The PDK used here is ASAP7 with modified .lib files: the timing, capacitance and power values were changed, while the .lef, .gds and wire RC files are unchanged. All results below are for the modified .lib, and differ from what the original PDK gives.

$ cat src/rtl/if_fetch_unit.sv
// Instruction-fetch front end feeding the IF/ID register through a 2-entry fetch buffer.
// Optional performance counters (bubble_cnt, redirect_cnt) are built when IF_PERF_CNT_EN is defined.
module if_fetch_unit #(
    parameter int             AW       = 32,
    parameter logic [AW-1:0]  RESET_PC = '0
) (
    input  logic          clk,
    input  logic          rst,
    output logic          imem_req,
    output logic [AW-1:0] imem_addr,
    input  logic          imem_ready,
    input  logic [31:0]   imem_rdata,
    input  logic          if_id_write,
    input  logic          redirect,
    input  logic [AW-1:0] redirect_pc,
    output logic [AW-1:0] if_pc,
    output logic [31:0]   if_inst,
    output logic          if_valid,
    output logic          if_flush,
`ifdef IF_PERF_CNT_EN
    output logic [31:0]   bubble_cnt,
    output logic [31:0]   redirect_cnt,
`endif
    output logic          dbg_state
);

    typedef enum logic {
        ST_RUN  = 1'b0,
        ST_DROP = 1'b1
    } state_t;

    // Handshake: imem_req/imem_addr are held stable from assertion until imem_ready;
    // a transfer happens on the cycle imem_req && imem_ready, with data in that same cycle.
    state_t        r_state;
    logic [AW-1:0] r_pc;
    logic [AW-1:0] r_drop_addr;
    logic          r_imem_req;
    logic [1:0]    r_count;
    logic          r_head;
    logic [AW-1:0] r_buf_pc   [2];
    logic [31:0]   r_buf_inst [2];

    state_t        w_state_n;
    logic          w_fire;
    logic          w_push;
    logic          w_pop;
    logic          w_tail;
    logic          w_drop_start;
    logic [1:0]    w_count_n;
    logic          w_req_n;
    logic [AW-1:0] w_pc_plus4;
    logic [AW-1:0] w_redirect_aligned;

    always_comb begin
        w_fire             = r_imem_req & imem_ready;
        w_pop              = if_id_write & (r_count != 2'd0);
        w_push             = (r_state == ST_RUN) & w_fire & ~redirect;
        w_tail             = r_head ^ r_count[0];
        w_pc_plus4         = r_pc + AW'(4);
        w_redirect_aligned = redirect_pc & ~AW'(3);
        // The old request cannot be withdrawn, so its late response must be swallowed.
        w_drop_start       = (r_state == ST_RUN) & redirect & r_imem_req & ~imem_ready;

        w_state_n = r_state;
        case (r_state)
            ST_RUN:  if (w_drop_start) w_state_n = ST_DROP;
            ST_DROP: if (imem_ready)   w_state_n = ST_RUN;
            default: w_state_n = ST_RUN;
        endcase

        if (redirect) begin
            w_count_n = 2'd0;
        end else begin
            w_count_n = r_count + {1'b0, w_push} - {1'b0, w_pop};
        end
        w_req_n = (w_state_n == ST_DROP) | (w_count_n != 2'd2);
    end

    always_ff @(posedge clk or posedge rst) begin
        if (rst) begin
            r_state       <= ST_RUN;
            r_pc          <= RESET_PC;
            r_drop_addr   <= RESET_PC;
            r_imem_req    <= 1'b0;
            r_count       <= 2'd0;
            r_head        <= 1'b0;
            r_buf_pc[0]   <= '0;
            r_buf_pc[1]   <= '0;
            r_buf_inst[0] <= '0;
            r_buf_inst[1] <= '0;
        end else begin
            r_state    <= w_state_n;
            r_count    <= w_count_n;
            r_imem_req <= w_req_n;
            if (redirect) begin
                r_pc <= w_redirect_aligned;
                if (w_drop_start) begin
                    r_drop_addr <= r_pc;
                end
            end else if (w_push) begin
                r_pc               <= w_pc_plus4;
                r_buf_pc[w_tail]   <= w_pc_plus4;
                r_buf_inst[w_tail] <= imem_rdata;
            end
            if (!redirect && w_pop) begin
                r_head <= ~r_head;
            end
        end
    end

    assign imem_req  = r_imem_req;
    assign imem_addr = (r_state == ST_DROP) ? r_drop_addr : r_pc;
    assign if_valid  = (r_count != 2'd0);
    assign if_pc     = if_valid ? r_buf_pc[r_head] : '0;
    assign if_inst   = if_valid ? r_buf_inst[r_head] : 32'h0;
    assign if_flush  = redirect;
    assign dbg_state = (r_state == ST_DROP);

`ifdef IF_PERF_CNT_EN
    always_ff @(posedge clk or posedge rst) begin
        if (rst) begin
            bubble_cnt   <= '0;
            redirect_cnt <= '0;
        end else begin
            if (if_id_write && (r_count == 2'd0) && (bubble_cnt != 32'hFFFF_FFFF)) begin
                bubble_cnt <= bubble_cnt + 32'd1;
            end
            if (redirect && (redirect_cnt != 32'hFFFF_FFFF)) begin
                redirect_cnt <= redirect_cnt + 32'd1;
            end
        end
    end
`endif

endmodule

$ cat config.mk
export PLATFORM = asap7
export DESIGN_NAME = if_fetch_unit
export DESIGN_NICKNAME = d
export VERILOG_FILES = /design/src/rtl/if_fetch_unit.sv
export SDC_FILE = /design/constraint.sdc
export NUM_CORES = 1
export LEC_CHECK = 0
export BUFFER_PORTS_ARGS = -buffer_cell BUFx2_ASAP7_75t_R
export CAP_MARGIN = 20
export CORE_UTILIZATION = 25
export CORNER = TC
export CTS_CLUSTER_DIAMETER = 25
export DETAILED_ROUTE_END_ITERATION = 8
export RECOVER_POWER = 50
export SETUP_SLACK_MARGIN = 30.0
export SKIP_LAST_GASP = 1
export SYNTH_ARGS = -nofsm -noshare
export SYNTH_HDL_FRONTEND = slang
export SYNTH_SLANG_ARGS = --single-unit
export TC_NLDM_LIB_FILES = /design/modified/asap7sc7p5t_AO_RVT_TT_nldm_211120.lib /design/modified/asap7sc7p5t_INVBUF_RVT_TT_nldm_220122.lib /design/modified/asap7sc7p5t_OA_RVT_TT_nldm_211120.lib /design/modified/asap7sc7p5t_SIMPLE_RVT_TT_nldm_211120.lib /design/modified/asap7sc7p5t_SEQ_RVT_TT_nldm_220123.lib
$ cat constraint.sdc
# times in ps, capacitances in fF
create_clock -name clk -period 980 [get_ports clk]
set_input_delay 49 -clock clk [delete_from_list [all_inputs] [get_ports clk]]
set_output_delay 49 -clock clk [all_outputs]
set_load 1 [all_outputs]
$ cat asap7_excerpts/config.mk
# Some lines of asap7/config.mk
# The design's config.mk overrides what is set with ?=.
export DONT_USE_CELLS          = *x1p*_ASAP7* *xp*_ASAP7*
export DONT_USE_CELLS          += SDF* ICG*
export IO_PLACER_H             ?= M4
export IO_PLACER_V             ?= M5
export MIN_ROUTING_LAYER       ?= M2
export MIN_CLK_ROUTING_LAYER   ?= M4
export MAX_ROUTING_LAYER       ?= M7
$ cat asap7_excerpts/tech.lef
# Some lines of asap7/lef/asap7_tech_1x_201209.lef
LAYER M2
  TYPE ROUTING ;
  DIRECTION HORIZONTAL ;
  WIDTH 0.018 ;
  PITCH 0.045 0.036 ;
END M2
LAYER M3
  TYPE ROUTING ;
  DIRECTION VERTICAL ;
  PITCH 0.036 ;
  WIDTH 0.018 ;
END M3
LAYER M4
  TYPE ROUTING ;
  DIRECTION HORIZONTAL ;
  PITCH 0.048 ;
  WIDTH 0.024 ;
END M4
LAYER M5
  TYPE ROUTING ;
  DIRECTION VERTICAL ;
  PITCH 0.048 ;
  WIDTH 0.024 ;
END M5
LAYER M6
  TYPE ROUTING ;
  DIRECTION HORIZONTAL ;
  PITCH 0.064 ;
  WIDTH 0.032 ;
END M6
LAYER M7
  TYPE ROUTING ;
  DIRECTION VERTICAL ;
  PITCH 0.064 ;
  WIDTH 0.032 ;
  TYPE ROUTING ;
  DIRECTION VERTICAL ;
END M7
# Some lines of asap7/lef/asap7sc7p5t_28_R_1x_220121a.lef
SITE asap7sc7p5t
  CLASS CORE ;
  SIZE 0.054 BY 0.270 ;
END asap7sc7p5t
$ cat asap7_excerpts/setRC.tcl
# Some lines of asap7/setRC.tcl
# Resistance in kohm and capacitance in fF, per um of wire. Final timing uses extracted values instead.
set_layer_rc -layer M2 -resistance 4.62311E-02 -capacitance 1.84542E-01
set_layer_rc -layer M3 -resistance 3.63251E-02 -capacitance 1.53955E-01
set_layer_rc -layer M4 -resistance 2.03083E-02 -capacitance 1.89434E-01
set_layer_rc -layer M5 -resistance 1.93005E-02 -capacitance 1.71593E-01
set_layer_rc -layer M6 -resistance 1.18619E-02 -capacitance 1.76146E-01
set_layer_rc -layer M7 -resistance 1.25311E-02 -capacitance 1.47030E-01
set_wire_rc -signal -resistance 3.23151E-02 -capacitance 1.73323E-01
set_wire_rc -clock -resistance 5.13971E-02 -capacitance 1.44549E-01
$ cat asap7_excerpts/modified/cells.lib
/* Modified .lib (not the original ASAP7 values) */
/* An excerpt, not the whole library; the values are the modified ones that the flow read. Cells:
   for some kinds of gate, the type with the most instances after synthesis of the first run. It
   also covers part of the worst setup path after synthesis of the first run. Delay tables are given
   for some arcs of that path, cut to the rows and columns near its slews and loads. Where several
   tables fit an arc's edges, the slowest sets its delay; tables that set no delay on this path are
   left out. The other tables are samples, cut to their first index points. Units and nominal
   conditions, the same in each file, are given once. Other cells, attributes and tables are
   omitted. */
/* /design/modified/asap7sc7p5t_AO_RVT_TT_nldm_211120.lib (modified) */
library (asap7sc7p5t_AO_RVT_TT_nldm_211120) {
  delay_model : table_lookup;
  capacitive_load_unit (1,ff);
  leakage_power_unit : "1pW";
  time_unit : "1ps";
  voltage_unit : "1V";
  nom_voltage : 0.7;
  lu_table_template (delay_template_7x7_x1) {
    variable_1 : input_net_transition;
    variable_2 : total_output_net_capacitance;
  }
  cell (AO21x1_ASAP7_75t_R) {
    area : 0.08748;
    leakage_power () {
      value : 258.439;
    }
    pin (Y) {
      direction : output;
      function : "(A1 * A2) + (B)";
    }
    pin (A1) {
      direction : input;
      capacitance : 0.428139;
      rise_capacitance : 0.428139;
      fall_capacitance : 0.421559;
    }
    pin (A2) {
      direction : input;
      capacitance : 0.438915;
      rise_capacitance : 0.438915;
      fall_capacitance : 0.4386;
    }
    pin (B) {
      direction : input;
      capacitance : 0.439467;
      rise_capacitance : 0.434673;
      fall_capacitance : 0.439467;
    }
  }
  cell (AO221x1_ASAP7_75t_R) {
    area : 0.1458;
    pin (Y) {
      direction : output;
      function : "(A1 * A2) + (B1 * B2) + (C)";
      timing () {
        related_pin : "B2";
        timing_sense : positive_unate;
        timing_type : combinational;
        when : "(A1 * !A2 * B1 * !C)";
        cell_rise (delay_template_7x7_x1) {
          index_1 ("5, 10, 20, 40");
          index_2 ("0.72, 1.44");
          values ( \
            "21.8017, 25.3644", \
            "22.8297, 26.3877", \
            "24.9331, 28.477", \
            "28.6647, 32.2893" \
          );
        }
      }
    }
    pin (A1) {
      direction : input;
      capacitance : 0.363371;
      rise_capacitance : 0.357989;
      fall_capacitance : 0.363371;
    }
    pin (A2) {
      direction : input;
      capacitance : 0.336957;
      rise_capacitance : 0.335252;
      fall_capacitance : 0.336957;
    }
    pin (B1) {
      direction : input;
      capacitance : 0.398734;
      rise_capacitance : 0.398587;
      fall_capacitance : 0.398734;
    }
    pin (B2) {
      direction : input;
      capacitance : 0.373415;
      rise_capacitance : 0.373415;
      fall_capacitance : 0.369142;
    }
    pin (C) {
      direction : input;
      capacitance : 0.370877;
      rise_capacitance : 0.365944;
      fall_capacitance : 0.370877;
    }
  }
}
/* /design/modified/asap7sc7p5t_INVBUF_RVT_TT_nldm_220122.lib (modified) */
library (asap7sc7p5t_INVBUF_RVT_TT_nldm_211120) {
  lu_table_template (delay_template_7x7_x1) {
    variable_1 : input_net_transition;
    variable_2 : total_output_net_capacitance;
  }
  cell (BUFx2_ASAP7_75t_R) {
    area : 0.0729;
    leakage_power () {
      value : 188.268;
    }
    pin (Y) {
      direction : output;
      function : "A";
      timing () {
        related_pin : "A";
        timing_sense : positive_unate;
        timing_type : combinational;
        cell_rise (delay_template_7x7_x1) {
          index_1 ("5, 10, 20");
          index_2 ("1.44, 2.88");
          values ( \
            "14.0541, 16.8057", \
            "15.5293, 18.2231", \
            "18.2103, 20.9223" \
          );
        }
      }
    }
    pin (A) {
      direction : input;
      capacitance : 0.42208;
      rise_capacitance : 0.42208;
      fall_capacitance : 0.422042;
    }
  }
  cell (INVx1_ASAP7_75t_R) {
    area : 0.04374;
    leakage_power () {
      value : 72.6455;
    }
    pin (Y) {
      direction : output;
      function : "!A";
      timing () {
        related_pin : "A";
        timing_sense : negative_unate;
        timing_type : combinational;
        cell_rise (delay_template_7x7_x1) {
          index_1 ("5, 10, 20");
          index_2 ("0.72, 1.44");
          values ( \
            "7.66694, 10.9238", \
            "9.65629, 12.8936", \
            "12.8685, 16.9481" \
          );
        }
      }
    }
    pin (A) {
      direction : input;
      capacitance : 0.539337;
      rise_capacitance : 0.539337;
      fall_capacitance : 0.539093;
    }
  }
}
/* /design/modified/asap7sc7p5t_OA_RVT_TT_nldm_211120.lib (modified) */
library (asap7sc7p5t_OA_RVT_TT_nldm_211120) {
  lu_table_template (delay_template_7x7_x1) {
    variable_1 : input_net_transition;
    variable_2 : total_output_net_capacitance;
  }
  power_lut_template (power_template_7x7_x1) {
    variable_1 : input_transition_time;
    variable_2 : total_output_net_capacitance;
  }
  cell (OA21x2_ASAP7_75t_R) {
    area : 0.10206;
    leakage_power () {
      value : 357.422;
    }
    pin (Y) {
      direction : output;
      function : "(A1 * B) + (A2 * B)";
      timing () {
        related_pin : "A1";
        timing_sense : positive_unate;
        timing_type : combinational;
        cell_rise (delay_template_7x7_x1) {
          index_1 ("5, 10, 20");
          index_2 ("1.44, 2.88, 5.76");
          values ( \
            "17.0383, 20.0173, 25.1878", \
            "18.2668, 21.2438, 26.4079", \
            "20.9408, 23.8726, 29.0458" \
          );
        }
      }
      internal_power () {
        related_pin : "B";
        when : "(!A1 * A2)";
        rise_power (power_template_7x7_x1) {
          index_1 ("5, 10");
          index_2 ("1.44, 2.88, 5.76");
          values ( \
            "0.23342, 0.244699, 0.256144", \
            "0.228443, 0.239383, 0.25112" \
          );
        }
      }
    }
    pin (A1) {
      direction : input;
      capacitance : 0.560231;
      rise_capacitance : 0.552616;
      fall_capacitance : 0.560231;
    }
    pin (A2) {
      direction : input;
      capacitance : 0.59074;
      rise_capacitance : 0.589763;
      fall_capacitance : 0.59074;
    }
    pin (B) {
      direction : input;
      capacitance : 0.578381;
      rise_capacitance : 0.578381;
      fall_capacitance : 0.570762;
    }
  }
}
/* /design/modified/asap7sc7p5t_SIMPLE_RVT_TT_nldm_211120.lib (modified) */
library (asap7sc7p5t_SIMPLE_RVT_TT_nldm_211120) {
  lu_table_template (delay_template_7x7_x1) {
    variable_1 : input_net_transition;
    variable_2 : total_output_net_capacitance;
  }
  power_lut_template (power_template_7x7_x1) {
    variable_1 : input_transition_time;
    variable_2 : total_output_net_capacitance;
  }
  cell (AND2x2_ASAP7_75t_R) {
    area : 0.08748;
    leakage_power () {
      value : 196.22;
    }
    pin (Y) {
      direction : output;
      function : "(A * B)";
      timing () {
        related_pin : "A";
        timing_sense : positive_unate;
        timing_type : combinational;
        cell_rise (delay_template_7x7_x1) {
          index_1 ("5, 10, 20");
          index_2 ("1.44, 2.88");
          values ( \
            "17.0708, 20.2186", \
            "18.1349, 21.2732", \
            "20.1629, 23.2959" \
          );
        }
      }
    }
    pin (A) {
      direction : input;
      capacitance : 0.367328;
      rise_capacitance : 0.367328;
      fall_capacitance : 0.357278;
    }
    pin (B) {
      direction : input;
      capacitance : 0.400005;
      rise_capacitance : 0.399779;
      fall_capacitance : 0.400005;
    }
  }
  cell (NAND2x1_ASAP7_75t_R) {
    area : 0.08748;
    leakage_power () {
      value : 170.61;
    }
    pin (Y) {
      direction : output;
      function : "(!A) + (!B)";
      timing () {
        related_pin : "A";
        timing_sense : negative_unate;
        timing_type : combinational;
        cell_rise (delay_template_7x7_x1) {
          index_1 ("5, 10");
          index_2 ("0.72, 1.44");
          values ( \
            "10.7922, 13.875", \
            "12.5762, 15.7602" \
          );
        }
      }
      internal_power () {
        related_pin : "B";
        rise_power (power_template_7x7_x1) {
          index_1 ("5, 10, 20");
          index_2 ("0.72, 1.44");
          values ( \
            "0.153177, 0.15927", \
            "0.147151, 0.151925", \
            "0.14119, 0.144822" \
          );
        }
      }
    }
    pin (A) {
      direction : input;
      capacitance : 0.722834;
      rise_capacitance : 0.722834;
      fall_capacitance : 0.696399;
    }
    pin (B) {
      direction : input;
      capacitance : 0.722942;
      rise_capacitance : 0.721855;
      fall_capacitance : 0.722942;
    }
  }
  cell (NOR2x1_ASAP7_75t_R) {
    area : 0.08748;
    leakage_power () {
      value : 140.327;
    }
    pin (Y) {
      direction : output;
      function : "(!A * !B)";
      timing () {
        related_pin : "A";
        timing_sense : negative_unate;
        timing_type : combinational;
        cell_rise (delay_template_7x7_x1) {
          index_1 ("5, 10, 20");
          index_2 ("0.72, 1.44, 2.88");
          values ( \
            "9.4011, 12.243, 17.8417", \
            "10.9242, 13.7885, 19.4163", \
            "13.3423, 16.5296, 22.1876" \
          );
        }
      }
    }
    pin (A) {
      direction : input;
      capacitance : 0.741006;
      rise_capacitance : 0.71317;
      fall_capacitance : 0.741006;
    }
    pin (B) {
      direction : input;
      capacitance : 0.752713;
      rise_capacitance : 0.752713;
      fall_capacitance : 0.750885;
    }
  }
  cell (OR3x1_ASAP7_75t_R) {
    area : 0.08748;
    leakage_power () {
      value : 119.532;
    }
    pin (Y) {
      direction : output;
      function : "(A) + (B) + (C)";
      timing () {
        related_pin : "B";
        timing_sense : positive_unate;
        timing_type : combinational;
        cell_fall (delay_template_7x7_x1) {
          index_1 ("20, 40");
          index_2 ("1.44, 2.88, 5.76, 11.52");
          values ( \
            "32.1345, 37.6535, 47.2274, 65.0213", \
            "36.3418, 41.9061, 51.5111, 69.2959" \
          );
        }
      }
    }
    pin (A) {
      direction : input;
      capacitance : 0.520528;
      rise_capacitance : 0.520528;
      fall_capacitance : 0.518683;
    }
    pin (B) {
      direction : input;
      capacitance : 0.486695;
      rise_capacitance : 0.476734;
      fall_capacitance : 0.486695;
    }
    pin (C) {
      direction : input;
      capacitance : 0.486946;
      rise_capacitance : 0.476056;
      fall_capacitance : 0.486946;
    }
  }
  cell (OR4x1_ASAP7_75t_R) {
    area : 0.10206;
    pin (Y) {
      direction : output;
      function : "(A) + (B) + (C) + (D)";
      timing () {
        related_pin : "B";
        timing_sense : positive_unate;
        timing_type : combinational;
        cell_fall (delay_template_7x7_x1) {
          index_1 ("10, 20, 40, 80");
          index_2 ("0.72, 1.44, 2.88, 5.76");
          values ( \
            "32.8803, 36.6736, 42.8071, 53.0712", \
            "34.9088, 38.6919, 44.8247, 55.0968", \
            "39.2245, 42.9949, 49.1654, 59.4261", \
            "45.9326, 49.9054, 56.2553, 66.8035" \
          );
        }
      }
    }
    pin (A) {
      direction : input;
      capacitance : 0.524634;
      rise_capacitance : 0.524634;
      fall_capacitance : 0.521398;
    }
    pin (B) {
      direction : input;
      capacitance : 0.485632;
      rise_capacitance : 0.476145;
      fall_capacitance : 0.485632;
    }
    pin (C) {
      direction : input;
      capacitance : 0.482044;
      rise_capacitance : 0.472586;
      fall_capacitance : 0.482044;
    }
    pin (D) {
      direction : input;
      capacitance : 0.499164;
      rise_capacitance : 0.488217;
      fall_capacitance : 0.499164;
    }
  }
  cell (TIEHIx1_ASAP7_75t_R) {
    area : 0.04374;
    leakage_power () {
      value : 1.25387;
    }
    pin (H) {
      direction : output;
      function : "1";
    }
  }
  cell (XNOR2x2_ASAP7_75t_R) {
    area : 0.16038;
    leakage_power () {
      value : 454.151;
    }
    pin (Y) {
      direction : output;
      function : "(A * B) + (!A * !B)";
    }
    pin (A) {
      direction : input;
      capacitance : 0.81703;
      rise_capacitance : 0.81345;
      fall_capacitance : 0.81703;
    }
    pin (B) {
      direction : input;
      capacitance : 0.789892;
      rise_capacitance : 0.789892;
      fall_capacitance : 0.702047;
    }
  }
  cell (XOR2x2_ASAP7_75t_R) {
    area : 0.16038;
    pin (Y) {
      direction : output;
      function : "(A * !B) + (!A * B)";
      timing () {
        related_pin : "B";
        timing_sense : negative_unate;
        timing_type : combinational;
        when : "A";
        cell_rise (delay_template_7x7_x1) {
          index_1 ("10, 20, 40");
          index_2 ("1.44, 2.88, 5.76");
          values ( \
            "46.6139, 51.7691, 60.5953", \
            "51.3256, 56.4801, 65.3326", \
            "59.3174, 64.5614, 73.4082" \
          );
        }
      }
    }
    pin (A) {
      direction : input;
      capacitance : 0.773503;
      rise_capacitance : 0.704883;
      fall_capacitance : 0.773503;
    }
    pin (B) {
      direction : input;
      capacitance : 0.816506;
      rise_capacitance : 0.816506;
      fall_capacitance : 0.810043;
    }
  }
}
/* /design/modified/asap7sc7p5t_SEQ_RVT_TT_nldm_220123.lib (modified) */
library (asap7sc7p5t_SEQ_RVT_TT_nldm_220123) {
  lu_table_template (delay_template_7x7) {
    variable_1 : input_net_transition;
    variable_2 : total_output_net_capacitance;
  }
  power_lut_template (passive_power_template_7x1) {
    variable_1 : input_transition_time;
  }
  cell (DFFASRHQNx1_ASAP7_75t_R) {
    area : 0.37908;
    leakage_power () {
      value : 689.646;
    }
    pin (QN) {
      direction : output;
      function : "IQN";
      timing () {
        related_pin : "CLK";
        timing_sense : non_unate;
        timing_type : rising_edge;
        cell_fall (delay_template_7x7) {
          index_1 ("5, 10");
          index_2 ("1.44, 2.88, 5.76");
          values ( \
            "43.0184, 49.7399, 59.6775", \
            "44.2948, 51.0196, 60.9571" \
          );
        }
      }
    }
    pin (CLK) {
      direction : input;
      capacitance : 0.462899;
      rise_capacitance : 0.462899;
      fall_capacitance : 0.461096;
      internal_power () {
        when : "(!D * !RESETN * !SETN * !QN)";
        rise_power (passive_power_template_7x1) {
          index_1 ("5, 10");
          values ( \
            "0.275024, 0.272031" \
          );
        }
      }
    }
    pin (D) {
      direction : input;
      capacitance : 0.561679;
      rise_capacitance : 0.561679;
      fall_capacitance : 0.558755;
    }
    pin (RESETN) {
      direction : input;
      capacitance : 0.73979;
      rise_capacitance : 0.73979;
      fall_capacitance : 0.737324;
    }
    pin (SETN) {
      direction : input;
      capacitance : 1.07945;
      rise_capacitance : 1.07724;
      fall_capacitance : 1.07945;
    }
    ff (IQN,IQNN) {
      clear : "!SETN";
      clocked_on : "CLK";
      next_state : "!D";
      preset : "!RESETN";
    }
  }
}
(results with the modified .lib)
# After elaboration in Yosys (flattened, before gate mapping)
# Cells that the tools add are included.
# W data, S select, Z words.
totals:
  register_bits: 197
  out_inout_bits: 100
  word_cells: 58
op_classes:
  addsub: 3
  order_cmp: 3
  n_eq_ne: 1
  muxes: 19
  bitwise_logic: 15
  n_reduce_logical: 7
ops:
  columns: ["cell", "n"]
  rows:
  - ["$mux W32", 12]
  - ["$bwmux W64", 2]
  - ["$add A32 B3 Y32 const B", 1]
  - ["$demux W32 S1", 1]
  - ["$and A1 B1 Y1", 7]
  - ["$ge A2 B2 Y1 const B", 2]
  - ["$not A1 Y1", 4]
  - ["$not A1 Y2", 2]
  - ["$reduce_and A2 Y1", 2]
  - ["$reduce_bool A2 Y1", 2]
  - ["$add A2 B1 Y2", 1]
  - ["$logic_and A1 B1 Y1", 2]
  - ["$lt A2 B1 Y1 const B", 1]
  - ["$mux W1", 2]
  - ["$mux W2", 1]
  - ["$ne A2 B2 Y1 const B", 1]
  - ["$pmux W1 S2", 1]
  - ["$sub A2 B1 Y2", 1]
  - ["$logic_not A1 Y1", 1]
  - ["$or A1 B1 Y1", 1]
  - ["$xor A1 B1 Y1", 1]

# Logic depth before layout (Yosys ltp)
# Gate-level depths: netlist of the first run.
logic_depth:
  depth_word: 8
  depth_mapped: 8

# Worst setup path after synthesis of the first run
# OpenSTA, ideal clock, no wires.
synth_timing:
  kind: "register to register"
  from: "register r_pc[21]"
  to: "register r_pc[30]"
  setup_time_ps: 13.6
  arrival_time_ps: 270.9
  required_time_ps: 966.4
  setup_slack_ps: 695.5
  path_stages_with_launch: 7
  path_buffers: 1
  synth_period_minus_slack_ps: 284.5
  cell_sequence: "DFFASRHQNx1 OR4x1 OR4x1 OR3x1 XOR2x2 AO221x1 BUFx2"
synth_between:
  elab_chain_len: 3
synth_rtl:
  columns: ["item", "line", "text"]
  rows:
  - ["start, declared", "35", "logic [AW-1:0] r_pc;"]
  - ["start signal, assigned", "96", "r_pc <= w_redirect_aligned;"]
  - ["start signal, assigned", "101", "r_pc <= w_pc_plus4;"]
  - ["$add A32 B3 Y32", "59", "w_pc_plus4 = r_pc + AW'(4);"]
  - ["$mux W32", "100", "end else if (w_push) begin"]
  - ["$mux W32", "95", "if (redirect) begin"]
# No other way between the ends. The select of a mux whose other input is x is not followed.
# A chain may end at the register's enable or synchronous reset.

# The excerpt's cells in the synthesized netlist of the first run
synth_cells_by_type:
  columns: ["cell_type", "n", "area_um2"]
  rows:
  - ["DFFASRHQNx1", 189, 71.646]
  - ["NAND2x1", 143, 12.510]
  - ["OA21x2", 108, 11.022]
  - ["BUFx2", 103, 7.509]
  - ["INVx1", 91, 3.980]
  - ["AO21x1", 77, 6.736]
  - ["AND2x2", 56, 4.899]
  - ["OR3x1", 54, 4.724]
  - ["NOR2x1", 40, 3.499]
  - ["AO221x1", 19, 2.770]
  - ["OR4x1", 19, 1.939]
  - ["XNOR2x2", 13, 2.085]
  - ["XOR2x2", 10, 1.604]
  - ["TIEHIx1", 1, 0.044]
  - ["other types (18)", 150, 17.773]
  - ["total", 1073, 152.740]

# Cell delays on the worst setup path before layout of the first run
# OpenSTA, ideal clock, no wires.
synth_launch:
  kind: "register to register"
  launch_clock_arrival_ps: 0.0
synth_path_arcs:
  columns: ["cell_type", "pins", "edge_in_out", "input_transition_ps", "fanout", "load_cap_fF", "arc_delay_ps"]
  rows:
  - ["DFFASRHQNx1", "CLK to QN", "rise to fall", 0.0, 6, 3.20, 49.6]
  - ["OR4x1", "B to Y", "fall to fall", 29.8, 5, 2.44, 45.0]
  - ["OR4x1", "C to Y", "fall to fall", 24.1, 3, 1.90, 42.8]
  - ["OR3x1", "B to Y", "fall to fall", 20.8, 6, 4.03, 41.6]
  - ["XOR2x2", "B to Y", "fall to rise", 31.1, 3, 1.25, 55.1]
  - ["AO221x1", "B2 to Y", "rise to rise", 16.6, 1, 0.42, 22.8]
  - ["BUFx2", "A to Y", "rise to rise", 10.6, 1, 0.56, 14.0]
synth_capture:
  arrival_time_ps: 270.9
  required_time_ps: 966.4
  setup_slack_ps: 695.5

(results with the modified .lib)
==> results of run 1 <==
cells by family after synthesis:
kind of cell	share of synthesized area, %
AO/OA/AOI/OAI	21.7
XOR/XNOR	2.99
buffers and inverters	8.08
flip-flops	46.9
other	0.0573
AND/OR/NAND/NOR	20.2
sequential cells by signal, indices dropped and copies added, names as in the netlist:
signal / cells
dbg_state: 1
r_head: 1
r_count: 2
r_buf_pc: 60
r_buf_inst: 64
imem_req: 1
r_drop_addr: 30
r_pc: 30
critical path: cells and delay by family:
kind                   cells  cell delay (ps)
buffers and inverters      3              469
metal layers:
metal / vias to the layer above / routed length [um] / GRT usage, %
M4: 95 / 431 / 2.63
M7: - / 0 / 0
M3: 699 / 1810 / 12.2
M6: 0 / 0 / 0
M5: 0 / 91 / 1.48
M2: 6310 / 1520 / 15.9
M1: 3936 / - / -
power by group:
group	leakage, nW	total [mW]	internal, mW	switching [mW]
clock	14.4	0.226	0.126	0.100
combinational	130	0.354	0.204	0.149
sequential	81.4	0.401	0.355	0.0458
total	226	0.980	0.685	0.295
final cells by class:
cell class	instances	area (um^2)	share of cell area, %
Clock inverter	14	2.71	1.52
Sequential cell	189	71.6	40.1
Timing Repair Buffer	171	12.6	7.03
Tie cell	193	8.44	4.72
Clock buffer	18	5.39	3.02
Multi-Input combinational cell	681	68.7	38.4
Inverter	91	3.98	2.23
Tap cell	182	5.31	2.97
metrics by stage:
step | hold WS [ps] | total power, mW | util, % | setup WS (ps) | instance area (um^2)
5_1_grt | 1.81 | 1.02 | 29.5 | 387 | 179
2_1_floorplan | 42.9 | 0.715 | - | 345 | 161
3_5_place_dp | 44.8 | 0.757 | 28.2 | 578 | 171
4_1_cts | 2.03 | 0.985 | 29.5 | 605 | 179
6_report | 7.15 | 0.980 | 29.5 | 445 | 179
3_3_place_gp | 43.8 | 0.753 | 28.2 | 582 | 171
cell usage in the layout (no fill, tap or decap), types with 3 or more instances in the layout:
| cell | instances |
|---|---|
| XNOR2x2 | 13 |
| AOI21x1 | 23 |
| NAND2x1 | 143 |
| BUFx16f | 16 |
| BUFx2 | 168 |
| OA211x2 | 65 |
| AO32x1 | 8 |
| AO221x1 | 19 |
| OR2x2 | 4 |
| AND2x2 | 56 |
| BUFx3 | 3 |
| TIELOx1 | 4 |
| INVx3 | 3 |
| DFFASRHQNx1 | 189 |
| AO21x1 | 77 |
| OA21x2 | 108 |
| CKINVDCx5p33 | 3 |
| OR4x1 | 20 |
| INVx1 | 91 |
| TIEHIx1 | 189 |
| OAI21x1 | 9 |
| AND4x1 | 6 |
| NOR3x1 | 8 |
| AND3x1 | 7 |
| NOR2x1 | 40 |
| XOR2x2 | 10 |
| XNOR2x1 | 5 |
| INVx5 | 5 |
| OR3x1 | 54 |
synth_stat cells:
library cell  number
AND5x1             1
BUFx6f             3
XOR2x2            10
BUFx3              2
TIEHIx1            1
AO21x1            77
XNOR2x1            5
AND2x2            56
AO222x2            1
OAI21x1            9
BUFx4f             2
OR2x2              4
NOR3x1             8
XNOR2x2           13
AND4x1             6
TIELOx1            1
OR3x1             54
OR4x1             19
AO32x1             8
AOI21x1           23
NOR2x1            40
OR4x2              1
AO22x1             2
NAND2x1          143
INVx1             91
AND3x1             7
DFFASRHQNx1      189
BUFx2            103
OR5x1              2
OA211x2           65
AO221x1           19
OA21x2           108
worst max-delay path by stage:
| stage | from | endpoint | slack [ps] | cells after the start |
|---|---|---|---|---|
| final | rst | r_buf_pc[35]$_DFFE_PP0P_ | 445 | 3 |
| after global routing | rst | r_pc[5]$_DFFE_PP0P_ | 387 | 3 |
| after CTS | r_count[0]$_DFF_PP0_ | if_inst[8] | 605 | 4 |
| after detailed placement | redirect | r_buf_pc[12]$_DFFE_PP0P_ | 578 | 6 |
| after global placement | redirect | r_buf_pc[12]$_DFFE_PP0P_ | 582 | 6 |
| after floorplan | rst | dbg_state$_DFF_PP0_ | 345 | 1 |
==> key figures, run 1 <==
Finish
  – Fill count: roughly 2,700
  – Fin cells: about 1,500
  – Ant. Diodes: 0
  – Layout cell share with drive strength beyond 1: approximately a third
  – Synthesis-to-finish area growth: 17.0%
  – Nets: about 1,400

Drt
  – TritonRoute pass-1 iters: 4
  – DR WL/cell: roughly 2.5 um
  – Vias per std cell: 7.17
  – WL final: approximately 3.8 mm
  – Iteration-0 DRC Markers: 230
  – Final ANT Viol Nets: 0
  – Via count: roughly 11,000
  – DRC: 0

Place
  – RD Place Congestion: roughly 0.55
  – Dpl cells: about 1,500
  – Number of port buffers: about 160
  – Hpwl dp: 2.57 mm

Setup path
  – Worst setup path class: input pin to asynchronous set/reset pin
  – Required time worst endpoint: between 1000 and 1500 ps
  – CP Launch Type: input pin
  – Worst path slowest cell: INVx1
  – Kind of end point of the critical path: asynchronous set/reset pin
  – Critical Path AT: approximately 610 ps
  – Reg2reg setup slack: around 600 ps
  – Crit-path cells: BUFx2, INVx1, BUFx2
  – Cell depth of the worst flop-to-flop path: 5
  – Crit-path max FO: around 120
  – Reg2reg end: r_buf_inst[53]$_DFFE_PP0P_
  – Slowest Stage Delay on Critical Path: ~250 ps
  – Most frequent CP cell: BUFx2
  – RR Startpoint: dbg_state$_DFF_PP0_

Yosys
  – Netlist cell types: 32
  – YS warnings: 1
  – Post-synthesis cell count: 1,073
  – Leading post-synthesis cells by cell area: DFFASRHQNx1, NAND2x1, OA21x2, OA211x2, BUFx2
  – Synthesized cell area: between 150 and 200 um^2
  – Synth area leader: DFFASRHQNx1
  – Seq/Total Area, Yosys: 46.9%
  – Mean Syn Cell Area: about 0.14 um^2
  – Synth top area share: approximately 47%
  – #FFs+latches synth: 189

Clock network
  – Max Root-Sink Buffers: 2
  – CTS tree: done
  – Reg clk slew, reported paths: between 10 and 15 ps
  – Post-CTS Resized: 0
  – TritonCTS Sinks: 189
  – H-tree Lvls: 4
  – Worst-skew pair later-pin latency: around 62 ps
  – Clk Tree Root Cell: BUFx8
  – Setup Buffers After CTS: 0
  – Hold buffers post-CTS: 0
  – Total CTS buffers: 17

Timing
  – Worst Skew: 7.49 ps
  – Setup-failing EPs final: 0
  – Min Clock Period, post-route: around 540 ps
  – Period utilization: roughly 55%
  – Worst slew pin tran: between 600 and 700 ps
  – Fmax: about 1.9 GHz
  – Final hold vios: 0
  – Worst slew margin: -117%
  – RSZ-0062 raised after global routing: no
  – Setup_tns: 0 ps
  – Slew Limit Fails: roughly 210

Global routing
  – GRT Residual Overflow: 0
  – Global-route wire length before repair: roughly 5.7 mm
  – GRT Util Overall: under 10%
  – Vias in the first global route: 9,640
  – Largest net degree at the start of global routing: between 100 and 150

Power
  – Leak: about 230 nW
  – Pwr dens: 5480 nW/um^2
  – Peak supply drop: around 0.0020 V

Job
  – # Max-Cap Violations: 2

Die
  – I/O Pins: 169
  – Starting Density: 25.2%
  – Die X-Extent: between 20 and 30 um
  – Core Area: 606 um^2
  – Die area: just over 700 um^2
  – Cell Rows: 91
  – Die Ht: approximately 27 um

Outcome
  – Failing checks: max-capacitance violations, max-slew violations
  – Outcome: finished, violations left

Worst hold path
  – Worst Hold Launch: imem_rdata[26]
  – Hold Path Sink: r_buf_inst[58]$_DFFE_PP0P_
  – WHS Path Cells: 2
  – Hold Crit Class: input pin to flop
Note: power is estimated with default switching activity, not from simulation.
==> run 2, diff against run 1 <==
--- a/config.mk
+++ b/config.mk
@@ -5,6 +5,7 @@
 export SDC_FILE = /design/constraint.sdc
 export NUM_CORES = 1
 export LEC_CHECK = 0
+export ABC_AREA = 1
 export BUFFER_PORTS_ARGS = -buffer_cell BUFx2_ASAP7_75t_R
 export CAP_MARGIN = 20
 export CORE_UTILIZATION = 25
==> constraint.sdc (replaced) <==
# times in ps, capacitances in fF
create_clock -name clk -period 480 [get_ports clk]
set_input_delay 24 -clock clk [delete_from_list [all_inputs] [get_ports clk]]
set_output_delay 24 -clock clk [all_outputs]
set_load 1 [all_outputs]
(results with the modified .lib)
==> run 2 against run 1 <==
  * The flow finishes with violations (negative hold slack)
  * Sequential share of layout area decreased by 3.5 points
  * Utilization increased by 2.0 points
  * Combinational power rose to 2.6 times the previous value
  * Critical path depth rose by 2
  * Largest cell class is now multi-input combinational cells
==> key figures, run 2 <==
Yosys
  – Most common cell in the synthesized netlist: DFFASRHQNx1
  – Netlist cell types: 30
  – Synth area leader: DFFASRHQNx1
  – Fraction of registers with async set/reset: 100%
  – Post-synthesis cell count: about 1,100
  – Seq/Total Area, Yosys: between 40% and 50%
  – Synth top area share: 45.7%
  – #FFs+latches synth: about 190
  – Synthesized cell area: about 160 um^2
  – YS warnings: 1
  – Most common library cells after synthesis: DFFASRHQNx1, NAND2x1, NOR2x1
  – Leading post-synthesis cells by cell area: DFFASRHQNx1, NAND2x1, NOR2x1, OAI21x1, AO21x1
  – Main synth FF type: DFFASRHQNx1
  – Mean Syn Cell Area: 0.143 um^2

Timing
  – Worst slew margin: between 10 and 15%
  – Final hold vios: 1
  – Fmax: 2.80 GHz
  – RSZ-0062 raised after global routing: no
  – Worst Skew: approximately 7.8 ps
  – Setup-failing EPs final: 0
  – Slew Limit Fails: 0
  – Period utilization: about three quarters
  – Worst slew pin tran: 279 ps
  – Setup_tns: 0 ps
  – Min Clock Period, post-route: between 300 and 400 ps
  – Hold_ws: -0.351 ps

Clock network
  – TritonCTS Sinks: between 150 and 200
  – Reg clk slew, reported paths: 14 ps
  – Clk Tree Root Cell: BUFx8
  – H-tree Lvls: 4
  – Post-CTS Resized: 0
  – Total CTS buffers: 17
  – CTS tree: done
  – Max Root-Sink Buffers: 2
  – Worst-skew pair later-pin latency: between 60 and 70 ps

Power
  – Sw Share: 33.9%
  – Reg power frac: between 30% and 40%
  – Switching pwr: around 0.76 mW
  – Leak: roughly 240 nW
  – Cell Int Power: about 1.5 mW
  – Logic pwr share: between 40 and 50%
  – Clock power frac: between 20% and 30%
  – Peak supply drop: 0.00274 V
  – Pwr dens: between 10,000 and 15,000 nW/um^2
  – Total power: about 2.2 mW

Setup path
  – Required time worst endpoint: 525 ps
  – Kind of end point of the critical path: flop
  – Crit-path max FO: 33
  – Reg2reg setup slack: 123 ps
  – CP Launch Type: flop
  – RR Startpoint: imem_req$_DFF_PP0_
  – Cell depth of the worst flop-to-flop path: 5
  – Worst setup path class: flop to flop
  – Critical Path AT: 401 ps
  – Reg2reg end: r_buf_pc[35]$_DFFE_PP0P_

Job
  – # Max-Cap Violations: 0

Drt
  – DR WL/cell: between 2 and 2.5 um
  – DR WL M3: 1.86 mm
  – Final ANT Viol Nets: 0
  – Wl on M2: 1.48 mm
  – TritonRoute pass-1 iters: 3
  – Detailed-routed wire length on M4: around 360 um
  – Via count: ~11,000
  – Iteration-0 DRC Markers: between 150 and 200
  – Top Layer Used: M5
  – WL final: between 3 and 4 mm
  – Vias per std cell: between 6 and 7
  – DRC: 0

Finish
  – Largest Register: r_buf_inst
  – Layout cell share with drive strength beyond 1: between 30% and 40%
  – Ant. Diodes: 0
  – Commonest non-fill, non-tap cell in the layout: BUFx2
  – Most frequent cells in the layout: BUFx2, DFFASRHQNx1, TIEHIx1
  – Max FFs per register: 64
  – Largest regs: r_buf_inst (64), r_buf_pc (60)
  – Final Core Density: about a third
  – Synthesis-to-finish area growth: 24.8%
  – Nets: around 1,600

Global routing
  – GRT Util Overall: roughly 6.5%
  – GRT Residual Overflow: 0
  – Global-route wire length before repair: roughly 5.9 mm
  – Vias in the first global route: roughly 10,000
  – Largest net degree at the start of global routing: 126

Outcome
  – Failing checks: negative hold slack
  – Outcome: finished, violations left

Place
  – Number of port buffers: 162
  – Hpwl dp: between 2 and 3 mm
  – RD Place Congestion: about 0.57

Die
  – Die Ht: approximately 27 um
  – Die area: 731 um^2
  – Cell Rows: between 90 and 100
  – Starting Density: between 20% and 30%
  – Die X-Extent: approximately 27 um
  – I/O Pins: 169
  – Core Area: slightly above 600 um^2

Worst hold path
  – Hold Crit Class: input pin to asynchronous set/reset pin
-- run 2: cell count changes in the layout (fill, tap and decap cells not counted), sizes merged, moves of 46 or more --
cell   previous run  this run
AND2             56        10
NOR2             40       150
OR3              54         0
OA21            108        37
OAI21             9        94
BUF             189       326
-- run 2: cell type report --
cell class,instances,area [um^2]
Fill cell,2811,425
Multi-Input combinational cell,719,73.7
Sequential cell,189,71.6
Timing Repair Buffer,309,22.9
Tie cell,193,8.44
Tap cell,184,5.37
Clock buffer,17,5.31
Inverter,109,4.84
Clock inverter,15,3.50
-- run 2: worst max-delay path, cell delays in order, from the launching register on --
cell         delay [ps]
DFFASRHQNx1          47
NOR2x1               19
AND2x2               49
NAND2x1             114
BUFx2                67
OA21x2               30
-- run 2: what timing repair did --
item,4_1_cts,5_1_grt
hold buffers,124,0
hold endpoints to repair,112,0
setup buffers,0,0
-- run 2: power by group through the flow --
stage / clock (mW) / combinational (mW) / sequential, mW
floorplan: 0 / 0.742 / 0.835
global route: 0.521 / 0.963 / 0.850
global placement: 0 / 0.894 / 0.845
finish: 0.497 / 0.906 / 0.838
detailed placement: 0 / 0.901 / 0.848
CTS: 0.505 / 0.920 / 0.840
-- run 2: per-stage QoR --
stage	setup slack, ps	std cells	instance area (um^2)
floorplan	169	1291	165
global placement	203	1579	178
detailed placement	202	1579	178
CTS	187	1735	196
global route	103	1735	196
finish	123	1735	196
-- run 2: logic make-up after synthesis --
logic type,after synthesis,share of synthesized area (%)
compound gates,354,24.9
buf+inv,190,7.15
other cells,2,0.0558
simple gates,348,20.4
flops,189,45.7
xor+xnor,17,1.80
-- run 2: worst max-delay path by stage --
| stage | from | end | slack [ps] | cells after the start |
|---|---|---|---|---|
| floorplan | rst | dbg_state$_DFF_PP0_ | 169 | 1 |
| global placement | r_count[0]$_DFF_PP0_ | r_buf_inst[29]$_DFFE_PP0P_ | 203 | 5 |
| detailed placement | r_count[0]$_DFF_PP0_ | r_buf_inst[29]$_DFFE_PP0P_ | 202 | 5 |
| CTS | r_count[0]$_DFF_PP0_ | if_inst[27] | 187 | 4 |
| global route | imem_req$_DFF_PP0_ | r_buf_pc[36]$_DFFE_PP0P_ | 103 | 5 |
| finish | imem_req$_DFF_PP0_ | r_buf_pc[35]$_DFFE_PP0P_ | 123 | 5 |
-- run 2: per-layer routing --
| metal | vias to the layer above | GRT usage (%) |
|---|---|---|
| M1 | 4247 | - |
| M2 | 6375 | 14.4 |
| M3 | 548 | 12.9 |
| M4 | 108 | 2.60 |
| M5 | 0 | 1.68 |
| M6 | 0 | 0 |
| M7 | - | 0 |
==> run 3, diff against run 2 <==
==> constraint.sdc (replaced) <==
# times in ps, capacitances in fF
create_clock -name clk -period 295 [get_ports clk]
set_input_delay 14.75 -clock clk [delete_from_list [all_inputs] [get_ports clk]]
set_output_delay 14.75 -clock clk [all_outputs]
set_load 1 [all_outputs]
(results with the modified .lib)
==> run 3 against run 2 <==
  * The run ends with max-slew violations unresolved
  * Critical path depth unchanged
  * Critical path type is now flop to output pin
  * Clock power increased by 58%
  * Routed wire length increased by 4.6%
  * Worst hold slack improved by 6.9 ps
  * Clock skew decreased by 0.49 ps
  * Global-route usage increased by 0.10 points
  * Sequential share of layout area decreased by 1.6 points
  * Sequential cell count unchanged
  * Cell area increased by 4.5%
  * Register-to-register slack got worse by 95 ps
==> key figures, run 3 (synthesis results as in run 2) <==
Outcome
  – Outcome: finished, violations left
  – Failing checks: max-slew violations

Finish
  – Nets: between 1,500 and 2,000
  – Multi-input logic area: between 70 and 80 um^2
  – Largest regs: r_buf_inst (64), r_buf_pc (60)
  – Largest Register: r_buf_inst
  – Synthesis-to-finish area growth: 30.5%
  – Design Area, Final: just over 200 um^2
  – Max FFs per register: 64
  – Layout cell share with drive strength beyond 1: between 30% and 40%
  – Fill count: about 2,900
  – Most frequent cells in the layout: BUFx2, DFFASRHQNx1, TIEHIx1
  – Register area: roughly 72 um^2
  – Commonest non-fill, non-tap cell in the layout: BUFx2
  – Ant. Diodes: 0

Timing
  – Setup_tns: 0 ps
  – Min Clock Period, post-route: 269 ps
  – Final hold vios: 0
  – RSZ-0062 raised after global routing: yes
  – Worst Skew: around 7.3 ps
  – Setup-failing EPs final: 0
  – Period utilization: about nine tenths
  – Worst slew pin tran: between 300 and 400 ps
  – Fmax: ~3.7 GHz
  – Worst slew margin: -11.3%
  – Slew Limit Fails: 63

Setup path
  – Crit-path cells: BUFx2, BUFx16f, NAND2x1, OA211x2, BUFx2
  – Crit-path max FO: 62
  – Slowest Stage Delay on Critical Path: about 55 ps
  – WP depth: 5
  – CP Launch Type: flop
  – CP delay by family, top: buffers and inverters
  – Critical Path Start: r_head$_DFFE_PP0P_
  – Worst path slowest cell: DFFASRHQNx1
  – Critical Path AT: 254 ps
  – Required time worst endpoint: 280 ps
  – Most frequent CP cell: BUFx2
  – Worst Path Buf+Inv: 3
  – RR Startpoint: r_pc[2]$_DFFE_PP0P_
  – Cell depth of the worst flop-to-flop path: 8
  – Kind of end point of the critical path: output pin
  – Worst setup path class: flop to output pin

Place
  – Hpwl dp: 2.74 mm
  – Number of port buffers: 162
  – Area after DPL: 179 um^2
  – RD Place Congestion: 0.575

Die
  – I/O Pins: around 170
  – Cell Rows: approximately 90
  – Die X-Extent: about 27 um
  – Die Ht: between 20 and 30 um
  – Core Area: 621 um^2
  – Starting Density: between 20% and 30%
  – Die area: approximately 730 um^2

Clock network
  – Clk Tree Root Cell: BUFx8
  – Max Root-Sink Buffers: 2
  – CTS tree: done
  – H-tree Lvls: 4
  – Worst-skew pair later-pin latency: 62 ps
  – Total CTS buffers: 17
  – Reg clk slew, reported paths: 12 ps
  – TritonCTS Sinks: about 190

Global routing
  – Vias in the first global route: approximately 11,000
  – GRT Util Overall: 6.56%
  – GRT Residual Overflow: 0
  – Largest net degree at the start of global routing: 126
  – Global-route wire length before repair: between 5 and 6 mm

Power
  – Leak: ~260 nW
  – Total power: about 3.7 mW
  – Pwr dens: about 18,000 nW/um^2
  – Peak supply drop: approximately 0.0047 V

Drt
  – Wl on M2: between 1.5 and 2 mm
  – Via count: between 10,000 and 15,000
  – Iteration-0 DRC Markers: ~210
  – DR WL/cell: 2.16 um
  – Vias per std cell: 6.40
  – Detailed-routed wire length on M4: about 310 um
  – DRC: 0
  – TritonRoute pass-1 iters: 4
  – DR WL M3: roughly 2.0 mm
  – Final ANT Viol Nets: 0
  – WL final: about 4 mm

Worst hold path
  – WHS Path Cells: 4
  – Worst Hold Launch: redirect_pc[3]
  – Hold Crit Class: input pin to flop

Job
  – # Max-Cap Violations: 0
-- run 3: cell count changes in the layout (fill, tap and decap cells not counted), moves of 2 or more --
cell	previous run	this run
BUFx3	12	10
NAND2x1	166	163
NAND2x2	10	13
BUFx2	294	395
INVx3	1	3
INVx11	4	1
BUFx6f	3	10
-- run 3: stage by stage --
stage | hold WS (ps) | cells | utilization [%] | worst slack (ps)
2_1_floorplan | 21.0 | 1291 | - | 81.7
3_3_place_gp | 36.2 | 1587 | 28.9 | 51.1
3_5_place_dp | 36.0 | 1587 | 28.9 | 51.3
4_1_cts | 0.157 | 1833 | 32.8 | 30.5
5_1_grt | 1.17 | 1842 | 32.9 | 16.0
6_report | 6.55 | 1842 | 32.9 | 26.0
-- run 3: final timing paths --
check,end,slack [ps]
max reg2reg,r_buf_pc[51]$_DFFE_PP0P_,29
min reg2reg,r_buf_inst[13]$_DFFE_PP0P_,42
min in group asynchronous,r_buf_inst[38]$_DFFE_PP0P_,60
max,if_pc[13],26
min,r_pc[3]$_DFFE_PP0P_,7
max in group asynchronous,r_pc[2]$_DFFE_PP0P_,72
-- run 3: repair_timing --
item | 4_1_cts | 5_1_grt
endpoints found under the hold margin | 153 | 5
hold buffers | 214 | 5
cloned | 0 | 1
setup buffers | 0 | 3
pin swaps | 0 | 1
gates resized for setup | 3 | 10
setup endpoints to repair | 55 | 75
-- run 3: per-layer routing --
layer  GRT usage (%)  share of wire, %
M7                 0                 0
M5              1.82               2.7
M4              2.34               7.8
M3              13.0                49
M6                 0                 0
M2              15.0                40
-- run 3: cell type report --
cell class	instances	area share, %
flip-flops and latches	189	35.0
multi-input cells	719	36.1
clock buffers	19	2.79
well taps	184	2.62
clock inverters	13	1.44
inverters	109	2.34
repair buffers	416	15.5
tie cells	193	4.13
-- run 3: worst min-delay path: cells and delay by family --
family	cells	cell delay [ps]
buffers and inverters	2	25
AOI/OAI and AO/OA	1	20
and+or+nand+nor	1	16
-- run 3: report_power, final --
part           switching, mW  total, mW  internal (mW)
registers              0.181       1.37           1.19
clock network          0.343      0.787          0.444
logic                  0.716       1.56          0.847
total                   1.24       3.72           2.48
